**config.mk**
```make
export PLATFORM = ihp-sg13g2
export DESIGN_NAME = frame_ctr_bank
export DESIGN_NICKNAME = d
export VERILOG_FILES = /design/src/rtl/frame_ctr_bank.sv
export SDC_FILE = /design/constraint.sdc
export NUM_CORES = 1
export LEC_CHECK = 0
export BUFFER_PORTS_ARGS = -buffer_cell sg13g2_buf_4
export CAP_MARGIN = 20
export CORE_MARGIN = 25
export CORE_UTILIZATION = 55
export CTS_BUF_LIST = sg13g2_buf_4 sg13g2_buf_8
export DETAILED_ROUTE_END_ITERATION = 10
export PLACE_DENSITY = 0.78
export SYNTH_ARGS = -nofsm -noshare
export SYNTH_HDL_FRONTEND = slang
export SYNTH_SLANG_ARGS = --single-unit
```
**constraint.sdc**
```tcl
create_clock -name clk -period 2.2 [get_ports clk]
set_clock_uncertainty 0.05 [all_clocks]
set_input_delay 0.11 -clock clk [delete_from_list [all_inputs] [get_ports clk]]
set_output_delay 0.11 -clock clk [all_outputs]
set_load 0.05 [all_outputs]
```
**src/rtl/frame_ctr_bank.sv**
```systemverilog
// ============================================================================
//  Module      : frame_ctr_bank
//  Description : Multi-channel frame counter bank. Each channel counts its
//                enable strobes, wrapping or saturating at 2^WIDTH-1, with a
//                per-channel clear and an atomic snapshot of all channels
//                into shadow registers for host readout.
//
//  Parameters  : WIDTH       counter width in bits (>= 2)
//                CHANNELS    number of independent counters (>= 1)
//                SATURATE    0 = wrap to 0 after max, 1 = hold at max
//                CLR_ON_SNAP 1 = a snapshot also clears the live counters
//                SEL_W       derived select width, max(1, clog2(CHANNELS));
//                            leave at its default
//
//  Ports       : clk        sole clock, rising edge
//                rst        synchronous active-high reset
//                en         per-channel count strobe (+1 per cycle high)
//                clr        per-channel synchronous clear
//                snap       latch all live counters into the shadows
//                rd_sel     shadow channel select
//                rd_data    registered shadow value for rd_sel (0 if out of range)
//                snap_valid one-cycle pulse after shadows are updated
//                count_flat live counters, channel i at [i*WIDTH +: WIDTH]
//                ovf        one-cycle overflow pulse per channel
//                ovf_sticky sticky overflow flags
//
//  Build option: define FRAME_CTR_OVF_STICKY_EN to implement the sticky
//                overflow flags; otherwise ovf_sticky is tied to 0.
//
//  Revision    : 1.0  initial release
// ============================================================================
`default_nettype none

module frame_ctr_bank #(
    parameter int WIDTH       = 32,
    parameter int CHANNELS    = 4,
    parameter int SATURATE    = 0,
    parameter int CLR_ON_SNAP = 0,
    parameter int SEL_W       = (CHANNELS > 1) ? $clog2(CHANNELS) : 1
) (
    input  logic                      clk,
    input  logic                      rst,
    input  logic [CHANNELS-1:0]       en,
    input  logic [CHANNELS-1:0]       clr,
    input  logic                      snap,
    input  logic [SEL_W-1:0]          rd_sel,
    output logic [WIDTH-1:0]          rd_data,
    output logic                      snap_valid,
    output logic [CHANNELS*WIDTH-1:0] count_flat,
    output logic [CHANNELS-1:0]       ovf,
    output logic [CHANNELS-1:0]       ovf_sticky
);

    localparam logic [WIDTH-1:0] c_max = '1;

    logic                w_snap_clr;
    logic [CHANNELS-1:0] w_ovf_evt;
    logic [WIDTH-1:0]    w_shadow [CHANNELS];
    logic [WIDTH-1:0]    w_rd_mux;

    logic [CHANNELS-1:0] r_ovf;
    logic                r_snap_valid;
    logic [WIDTH-1:0]    r_rd_data;

    // Snapshot-clear only exists when the bank is built to clear on snap.
    assign w_snap_clr = snap & (CLR_ON_SNAP != 0);

    generate
        for (genvar i = 0; i < CHANNELS; i++) begin : g_ch
            logic [WIDTH-1:0] r_count;
            logic [WIDTH-1:0] r_shadow;
            logic             w_at_max;

            assign w_at_max = (r_count == c_max);

            // An overflow is a strobe at max that is not swallowed by a
            // clear or a snapshot-clear in the same cycle. In saturate mode
            // every blocked increment counts as one.
            assign w_ovf_evt[i] = en[i] & w_at_max & ~clr[i] & ~w_snap_clr;

            always_ff @(posedge clk) begin
                if (rst) begin
                    r_count  <= '0;
                    r_shadow <= '0;
                end else begin
                    // Shadow takes the pre-edge value, before any
                    // increment or clear lands.
                    if (snap) begin
                        r_shadow <= r_count;
                    end

                    if (clr[i]) begin
                        r_count <= '0;
                    end else if (w_snap_clr) begin
                        // Keep the strobe that arrives in the snap cycle.
                        r_count <= en[i] ? WIDTH'(1) : '0;
                    end else if (en[i] && !((SATURATE != 0) && w_at_max)) begin
                        r_count <= r_count + WIDTH'(1);
                    end
                end
            end

            assign count_flat[i*WIDTH +: WIDTH] = r_count;
            assign w_shadow[i]                  = r_shadow;
        end
    endgenerate

    // Out-of-range selects fall through to zero.
    always_comb begin
        w_rd_mux = '0;
        for (int k = 0; k < CHANNELS; k++) begin
            if (rd_sel == SEL_W'(k)) begin
                w_rd_mux = w_shadow[k];
            end
        end
    end

    always_ff @(posedge clk) begin
        if (rst) begin
            r_ovf        <= '0;
            r_snap_valid <= 1'b0;
            r_rd_data    <= '0;
        end else begin
            r_ovf        <= w_ovf_evt;
            r_snap_valid <= snap;
            r_rd_data    <= w_rd_mux;
        end
    end

    assign ovf        = r_ovf;
    assign snap_valid = r_snap_valid;
    assign rd_data    = r_rd_data;

`ifdef FRAME_CTR_OVF_STICKY_EN
    logic [CHANNELS-1:0] r_ovf_sticky;

    // Clear beats a same-cycle set; snapshots leave the flags alone.
    always_ff @(posedge clk) begin
        if (rst) begin
            r_ovf_sticky <= '0;
        end else begin
            r_ovf_sticky <= (r_ovf_sticky | w_ovf_evt) & ~clr;
        end
    end

    assign ovf_sticky = r_ovf_sticky;
`else
    assign ovf_sticky = '0;
`endif

endmodule

`default_nettype wire

```
## After elaboration in Yosys (flattened, before gate mapping)

Cells that the tools add are included.

| operators by class | value |
|---|---|
| $add $sub $neg | 4 |
| equal/unequal tests | 7 |
| multiplexer cells | 4 |
| bitwise logic cells | 12 |
| reduce and logical (&&, ||, !) cells | 5 |

Operator list:

| operator | number |
|---|---|
| $add A32 B1 Y32 const B | 4 |
| $eq A32 B32 Y1 const B | 4 |
| $mux W32 | 4 |
| $and A1 B1 Y1 | 8 |
| $reduce_or A2 Y1 | 4 |
| $eq A2 B2 Y1 const B | 2 |
| $not A1 Y1 | 4 |
| $eq A2 B1 Y1 const B | 1 |
| $logic_not A2 Y1 | 1 |

| storage, ports and cells | value |
|---|---|
| register bits | 293 |
| input port bits | 13 |
| output and inout port bits | 169 |
| logic and storage cells | 43 |

## Logic depth before layout (Yosys ltp)

Gate-level depths: netlist of run 1.

| depth | value |
|---|---|
| depth after elaboration | 5 |
| depth in mapped cells | 8 |
| depth with buffers taken out | 4 |

## Worst setup path after synthesis of run 1

OpenSTA, ideal clock, no wires.

| timing | value |
|---|---|
| path type | register to register |
| start | reg g_ch[3].r_count[0] |
| end | reg g_ch[3].r_count[31] |
| data arrival time | 1,277 ps |
| required time | 2,028 ps |
| slack | 751 ps |
| cell stages (with the launch flop) | 8 |
| buffers on the path | 3 |
| period minus slack after synthesis | 1,449 ps |
| cells stage by stage | dfrbpq_1 > buf_8 > nand4_1 > buf_4 > or4_1 > buf_4 > nor4_2 > mux2_1 |

| between the ends | value |
|---|---|
| longest elaborated chain between the ends | 1 |

Ends and longest elaborated chain:

| element | line | source |
|---|---|---|
| from (decl) | 70 | `logic [WIDTH-1:0] r_count;` |
| from (signal assigned) | 96 | `r_count <= en[i] ? WIDTH'(1) : '0;` |
| from (signal assigned) | 98 | `r_count <= r_count + WIDTH'(1);` |
| $add A32 B1 Y32 | 98 |  |

No other way between the ends.
A chain may end at the register's enable or synchronous reset.

## Worst setup path after layout of run 1

| timing | value |
|---|---|
| start | reg g_ch[2].r_count[0] |
| end | reg g_ch[2].r_count[21] |

| between the ends | value |
|---|---|
| longest elaborated chain between the ends | 1 |

Ends and longest elaborated chain:

| element | line |
|---|---|
| from (decl) | 70 |
| from (signal assigned) | 96 |
| from (signal assigned) | 98 |
| $add A32 B1 Y32 | 98 |

No other way between the ends.

==> impl_metrics.ini, run 1 <==
[timing]
fmax_ghz = 0.577
finalSetupViolations = 0
rsz0062_at_grt = no
hold_violations = 0
drv_fanout = 0
fin_tns_setup_ns = 0
finalCritPeriodShare_pct = 78.8
slew_headroom_pct = 81.9
tightest_slew_ns = 0.455
setup_slack_ns = 0.467
layout_min_cycle_time_ns = 1.73
drv_slew = 0

[floorplan]
rows = 57
design.die.area_sq_mm = 0.0731
nWellTaps = 0
coreArea_sq_mm = 0.0474
dieHeight_um = 270
die_w_um = 270
num_io_pins = 182
initial_core_util_pct = 56.4

[drt]
drc = 0
drt-total-wl_um = 54800
via_count = 11387
drt_iter0_markers = 566
dr.pass1.iters = 5
via_per_inst = 5.73
ant_nets = 0
wl_per_cell_um = 27.6

[cts]
clock-sinks = 293
clock_tree.root_cell = buf_8
cts_resized = 0
htreeDepth = 3
cts.reportedPaths.clkPinSlew_ns = 0.03
cts_tree = done
clock_latency_ns = 0.28
clock_path_buffers = 3
cts_setup_buffers = 0
cts_buffers = 46

[synthesis]
ys_seq_area_share_pct = 53.7
synthMuxAreaShare_pct = 7.96
syn_inst = 1479
synth_area_per_cell_sq_um = 18.1
synth_simple_gate_area_share_pct = 23.4
synth_comb_area_leader = simple AND/OR/NAND/NOR gates
yosysWarnings = 1
synth.distinct_cells = 32
synth_compound_area_share_pct = 6.67
synth_xor_area_share_pct = 2.34
ys_seq_elements = 293
syn_area_sq_mm = 0.0267

[status]
outcome = complete, no violations

[setup_path]
crit_required_ns = 2.32
cpPeakStageDelay_ns = 0.43
path_max_fanout = 8
cp.arrival_ns = 1.85
cp_slowest_cell = nand4_1
critical-path-top-delay-family = simple AND/OR/NAND/NOR gates
crit_path_end_kind = register
start_kind = register
crit_chain = and4_1 -> nand4_1 -> buf_2 -> nor4_2 -> mux2_1
path_buf_inv = 1
worstSetupPathType = reg -> reg

[placement]
dpl.hpwl_um = 44200
place.gp.congestion = 0.539
io_buffers = 177
pre_cts_slack_ns = 0.482

[flow_run]
cap_violations = 0

[grt]
grt_max_degree = 9
antenna_found_initial = 0
gr-total-overflow = 0
grt_usage_pct = 9.79
grt_pass1_wl_um = 84100
grt_pass1_vias = 11674

[final_layout]
drive_above_1_share_pct = 12.6
nNetsFinal = 1997
area_growth_pct = 20.6
antenna_cells = 0
fillers = 2228

[power]
ir_worst_vdd_uv = 8910
p_leak_nw = 1120
p_per_area_mw_per_mm2 = 328

[hold_path]
min_path_type = in -> reg
-- cell type report --
type | count | area (sq um) | share of cell area (%)
clock buffers | 49 | 1160 | 3.59
clock inverters | 2 | 12.7 | 0.0394
flip-flops and latches | 293 | 14400 | 44.5
repair buffers | 308 | 3590 | 11.1
tie cells | 297 | 2160 | 6.69
multi-input cells | 1006 | 10800 | 33.5
inverters | 32 | 174 | 0.540
-- layer usage --
| layer | track usage (%) | routed length [um] |
|---|---|---|
| Metal3 | 15.7 | 24700 |
| Metal4 | 0.0471 | 1230 |
| Metal2 | 24.3 | 29000 |
| Metal5 | 0 | 0 |
-- flip-flops by register name, indices dropped and copies added (netlist names) --
signal and cells:
snap_valid 1, g_ch.r_count 128, rd_data 32, ovf 4, g_ch.r_shadow 128
-- metrics by stage --
step | power, mW | cells | utilization, % | area [sq um] | hold WS [ns]
4_1_cts | 10.6 | 1987 | 68.0 | 32200 | 0.00710
2_1_floorplan | 7.58 | 1774 | - | 28900 | 0.182
6_report | 10.6 | 1987 | 68.0 | 32200 | 0.0265
3_3_place_gp | 7.65 | 1931 | 65.4 | 31000 | 0.223
3_5_place_dp | 7.65 | 1931 | 65.4 | 31000 | 0.231
5_1_grt | 10.8 | 1987 | 68.0 | 32200 | 0.0211
-- Yosys cell counts --
library cell    n  area [sq um]
nand2_1       168          1220
and4_1         19           276
o21ai_1        33           299
and3_1          8           102
tiehi           1          7.26
buf_1          89           646
buf_4          14           203
a21oi_1       162          1470
xnor2_1        22           319
or2_1           5          45.4
nor2_1        116           842
dfrbpq_1      293         14400
xor2_1         21           305
mux4_1         32          1220
inv_1          32           174
buf_8          11           259
nand4_1        33           359
nor4_2         12           261
and2_1         44           399
a21oi_2         1          14.5
nor3_1         29           263
nor3_2          4          65.3
or3_1          24           305
nor4_1          8          87.1
nand3b_1        7          88.9
mux2_1         50           907
buf_2          32           290
tielo           1          7.26
or4_1           9           131
nor2b_1        34           308
nand2b_1      131          1190
nand3_1        34           308
-- cells in the final DEF, fill, tap and decap left out, types with 6 or more instances in the layout --
cell type	n
buf_1	119
mux2_1	50
nor2b_1	34
inv_1	33
or3_1	24
buf_8	50
nand4_1	33
nor4_1	8
o21ai_1	33
nand2_1	168
nor4_2	12
tiehi	293
and4_1	19
nand3_1	34
or4_1	9
a21oi_1	162
buf_2	6
nand2b_1	131
nand3b_1	7
xnor2_1	22
dfrbpq_1	293
xor2_1	21
nor2_1	116
buf_4	177
and3_1	8
and2_1	44
mux4_1	32
nor3_1	29
-- worst reg2reg max path, delay by kind of cell, from the launching register on --
| kind | cells | stage delay, ns |
|---|---|---|
| AND/OR/NAND/NOR | 3 | 0.88 |
| buffers and inverters | 1 | 0.25 |
| flip-flops | 1 | 0.24 |
| multiplexers | 1 | 0.19 |
-- final timing paths --
path / slack, ns / end / cells after the start / start
worst max-delay path: 0.47 / g_ch[2].r_count[21] / 5 / g_ch[2].r_count[0]
worst min-delay path: 0.03 / g_ch[1].r_count[27] / 3 / clr[1]
worst max register to register: 0.47 / g_ch[2].r_count[21] / 5 / g_ch[2].r_count[0]
worst min register to register: 0.26 / g_ch[2].r_shadow[13] / 2 / g_ch[2].r_shadow[13]
-- repair_timing --
action / CTS / global route
hold endpoints to repair: 8 / 0
endpoints found under the setup margin: 0 / 0
hold buffers: 5 / 0
-- cell families (layout without fill, tap and decap cells) --
| logic type | Yosys count | count (layout) |
|---|---|---|
| and+or+nand+nor | 685 | 685 |
| buffers and inverters | 178 | 391 |
| xor gates and xnor gates | 43 | 43 |
| DFF | 293 | 293 |
| muxes | 82 | 82 |
| other | 2 | 297 |
| AOI/OAI and AO/OA | 196 | 196 |
-- where the power goes --
group / internal [mW] / switching [mW]
Sequential: 7.21 / 0.00669
Combinational: 0.158 / 0.221
Clock: 1.65 / 1.33
Total: 9.02 / 1.55
Power figures use the tool's default switching activity.
==> inputs of run 2 (changes only) <==
CORE_UTILIZATION = 54   (was 55)
PLACE_DENSITY = 0.8   (was 0.78)
clock period = 1.47 ns   (was 2.2 ns; I/O delays follow)
==> run 2 against run 1 <==
- register-to-register slack worse by 0.41 ns
- utilization is 0.23 points lower
- cell count is 4.6% higher
- design area is 2.3% higher
- worst hold slack better by 0.023 ns
- count of clock-buffer cells in the layout is 1 higher
- sequential cell count stayed put
- routed wire length is 3.5% higher
==> impl_metrics.ini, run 2 (synthesis results as in run 1) <==
[drt]
wl_per_cell_um = 27.3
metal3_wirelength_um = 25000
drt_iter0_markers = 612
top_layer = Metal5
dr.pass1.iters = 4
drc = 0
drt-total-wl_um = 56700
via_count = 11645
wl_metal4_um = 1560
wl_metal2_um = 30100
via_per_inst = 5.60
ant_nets = 0

[timing]
setup_slack_ns = 0.0171
fmax_ghz = 0.688
layout_min_cycle_time_ns = 1.45
fin_tns_setup_ns = 0
hold_violations = 0
finalSetupViolations = 0
rsz0062_at_grt = no
drv_slew = 0
whs_ns = 0.0493
drv_fanout = 0
finalCritPeriodShare_pct = 98.8
slew_headroom_pct = 85.4
tightest_slew_ns = 0.366

[setup_path]
crit_required_ns = 1.58
path_max_fanout = 7
cp.arrival_ns = 1.57
crit_path_end_kind = register
worstSetupPathType = in -> reg
r2r_start = g_ch[3].r_count[0]
start_kind = input port
crit_start = en[3]

[cts]
cts.reportedPaths.clkPinSlew_ns = 0.03
clock_path_buffers = 3
cts_buffers = 46
clock-sinks = 293
cts_tree = done
cts_setup_buffers = 0
htreeDepth = 3
clock_tree.root_cell = buf_8
clock_latency_ns = 0.29

[final_layout]
nNetsFinal = 2090
multi_input_area_sq_mm = 0.0108
area_growth_pct = 23.4
antenna_cells = 0
layout_common_cells = dfrbpq_1, tiehi, buf_1, buf_4, nand2_1
fillers = 2277
final_cells = 2079
drive_above_1_share_pct = 12.6
regArea_sq_mm = 0.0144

[floorplan]
rows = 58
num_io_pins = 182
design.die.area_sq_mm = 0.0742
die_w_um = 272
nWellTaps = 0
coreArea_sq_mm = 0.0486
initial_core_util_pct = 55.0
dieHeight_um = 272

[power]
ir_worst_vdd_uv = 6320
report.power.total_mw = 15.9
p_per_area_mw_per_mm2 = 482
p_leak_nw = 1170

[grt]
grt_usage_pct = 10.0
grt_pass1_wl_um = 86500
grt_pass1_vias = 11981
grt_max_degree = 9
gr-total-overflow = 0
antenna_found_initial = 0

[placement]
post-place-cells = 2023
pre_cts_slack_ns = 0.0403
place.gp.congestion = 0.553
dpl.hpwl_um = 45900
io_buffers = 177

[hold_path]
min_path_type = in -> reg
hold_path.startpoint = snap

[status]
outcome = complete, no violations

[flow_run]
cap_violations = 0
run 2: cell count changes in the layout (fill, tap and decap cells not counted), sizes merged:
| cell | change |
|---|---|
| buf | +93 |
| dlygate4sd3 | +1 |
| inv | -2 |
run 2: path summary, 6_finish.rpt:
kind	slack, ns	depth (start not counted)	to
setup / recovery	0.02	9	g_ch[3].r_count[28]
hold / removal	0.05	4	g_ch[0].r_shadow[11]
setup reg to reg	0.06	7	g_ch[3].r_count[28]
hold reg to reg	0.26	2	g_ch[1].r_shadow[31]
run 2: stage by stage:
stage | util (%) | instance area [sq um]
after global placement | 65.1 | 31700
after floorplan | - | 28900
after CTS | 67.8 | 32900
final | 67.8 | 33000
after global routing | 67.8 | 33000
after detailed placement | 65.1 | 31700
run 2: area by class of cell:
| cell class | count | share of cell area, % |
|---|---|---|
| Sequential cell | 293 | 43.5 |
| Multi-Input combinational cell | 1006 | 32.8 |
| Timing Repair Buffer | 401 | 13.0 |
| Tie cell | 297 | 6.54 |
| Clock buffer | 50 | 3.58 |
| Inverter | 32 | 0.528 |
run 2: layer usage:
| layer | global-route usage, % | vias up |
|---|---|---|
| Metal5 | 0 | - |
| Metal4 | 0.181 | 2 |
| Metal3 | 15.6 | 241 |
| Metal2 | 25.2 | 5242 |
| Metal1 | - | 6160 |
run 2: report_power, final:
part	switching, mW	internal, mW
combinational	0.341	0.243
clock	1.99	2.51
sequential	0.00427	10.8
total	2.33	13.5
run 2: what timing repair did:
action | 4_1_cts | 5_1_grt
hold buffers | 6 | 0
endpoints found under the setup margin | 0 | 9
hold endpoints to repair | 14 | 0
resized for setup | 0 | 4
run 2: worst max-delay path, stage by stage:
cell and delay, ns:
dlygate4sd3_1 0.35, buf_4 0.10, nand4_1 0.19, buf_1 0.20
nor4_2 0.17, buf_2 0.17, buf_1 0.12, nand3b_1 0.10
a21oi_1 0.09
==> inputs of run 3 (changes only) <==
PLACE_DENSITY = default   (was 0.8)
PLACE_DENSITY_LB_ADDON = 0.08   (was default)
==> run 3 against run 2 <==
- critical path depth decreased by 3
- critical endpoint is now g_ch[3].r_count[18]
- routed wire length increased by 0.58%
- cell count unchanged
- sequential power about the same
==> impl_metrics.ini, run 3 (synthesis results as in run 1) <==
[status]
outcome = complete, no violations

[grt]
grt_max_degree = 9
grt_pass1_wl_um = 86100
grt_pass1_vias = 11778
antenna_found_initial = 0
grt_usage_pct = 10.1
gr-total-overflow = 0

[setup_path]
cpPeakStageDelay_ns = 0.40
ff2ff_path_depth = 4
path_common_cell = nand4_1
path_max_fanout = 7
critical-path-top-delay-family = simple AND/OR/NAND/NOR gates
crit_required_ns = 1.59
crit_path_end_kind = register
r2r_start = g_ch[3].r_count[1]
crit_chain = dlygate4sd3_1 -> buf_4 -> nand4_1 -> nor4_2 -> nand4_1 -> mux2_1
worstSetupPathType = in -> reg
path_buf_inv = 2
reg2reg_slack_ns = 0.08
cp_slowest_cell = nor4_2
worst_r2r_endpoint = g_ch[3].r_count[18]
cp.arrival_ns = 1.54
start_kind = input port
crit_start = en[3]

[placement]
io_buffers = 177
post-place-cells = 2019
dpl.hpwl_um = 46900
pre_cts_slack_ns = 0.0678
placed_cell_area_sq_mm = 0.0317
place.gp.congestion = 0.528

[floorplan]
coreArea_sq_mm = 0.0486
num_io_pins = 182
rows = 58
die_w_um = 272
dieHeight_um = 272
initial_core_util_pct = 55.0
nWellTaps = 0
design.die.area_sq_mm = 0.0742

[timing]
hold_violations = 0
fmax_ghz = 0.703
finalSetupViolations = 0
drv_slew = 0
slew_headroom_pct = 84.9
drv_fanout = 0
setup_slack_ns = 0.0476
fin_tns_setup_ns = 0
finalCritPeriodShare_pct = 96.8
layout_min_cycle_time_ns = 1.42
rsz0062_at_grt = no
tightest_slew_ns = 0.378
whs_ns = 0.0164

[drt]
drt_iter0_markers = 637
drt-total-wl_um = 57100
dr.pass1.iters = 4
wl_per_cell_um = 27.4
via_per_inst = 5.55
ant_nets = 0
drc = 0
via_count = 11534

[hold_path]
hold_path.startpoint = rst
holdPathStages = 3
min_path_type = in -> reg
whs_endpoint = g_ch[3].r_shadow[24]

[power]
report.power.total_mw = 15.9
p_per_area_mw_per_mm2 = 482
ir_worst_vdd_uv = 19100
p_leak_nw = 1150

[final_layout]
layout_common_cells = dfrbpq_1, tiehi, buf_1, buf_4, nand2_1
antenna_cells = 0
multi_input_area_sq_mm = 0.0108
drive_above_1_share_pct = 12.8
post-route-cell-area_sq_mm = 0.0330
area_growth_pct = 23.4
nNetsFinal = 2090
final_cells = 2079
regArea_sq_mm = 0.0144
fillers = 2349
postLayoutCoreUtil_pct = 67.8

[cts]
cts_buffers = 46
clock-sinks = 293
cts_tree = done
clock_latency_ns = 0.29
clock_tree.root_cell = buf_8
clock_path_buffers = 3
cts.reportedPaths.clkPinSlew_ns = 0.03
htreeDepth = 3

[flow_run]
cap_violations = 0
run 3: changes by cell type in the layout (fill, tap and decap cells not counted):
cell and change:
and4_2 +1, nor3_1 +1, and4_1 -1, nor3_2 -1, dlygate4sd3_1 +1, buf_1 -7, nor4_2 -1, nor4_1 +1
buf_4 +3, buf_2 +3
run 3: power by group:
part           switching, mW  internal, mW
Clock                   1.99          2.51
Sequential           0.00458          10.8
Combinational          0.335         0.248
run 3: metal layers:
layer / track usage, % / up-vias / routed length [um]
Metal4: 0.0994 / 3 / 1310
Metal5: 0 / - / 9
Metal2: 25.6 / 5157 / 31400
Metal3: 15.5 / 205 / 24400
Metal1: - / 6169 / -
run 3: cell type report:
cell class	count	area share, %
timing repair buffer	401	13.2
sequential	293	43.5
tie	297	6.53
clock buffer	50	3.58
multi-input combinational	1006	32.7
inverter	32	0.528
run 3: worst max-delay path by stage:
| stage | slack, ns | depth (start not counted) | to |
|---|---|---|---|
| 6_report | 0.05 | 6 | g_ch[3].r_count[18] |
| 2_1_floorplan | 0.02 | 7 | g_ch[3].r_count[31] |
| 5_1_grt | 0.002 | 5 | g_ch[3].r_count[31] |
| 3_3_place_gp | 0.10 | 5 | g_ch[3].r_count[23] |
| 3_5_place_dp | 0.07 | 5 | g_ch[3].r_count[23] |
| 4_1_cts | 0.05 | 7 | g_ch[3].r_count[23] |
run 3: repair_timing:
action / in CTS / in global routing
setup endpoints to repair: 0 / 11
resized for setup: 0 / 2
setup buffers: 0 / 3
hold endpoints to repair: 15 / 0
hold buffers: 7 / 0
run 3: worst min-delay path, cell delays in order:
cell,delay [ns]
buf_4,0.11
buf_1,0.09
a21oi_1,0.03
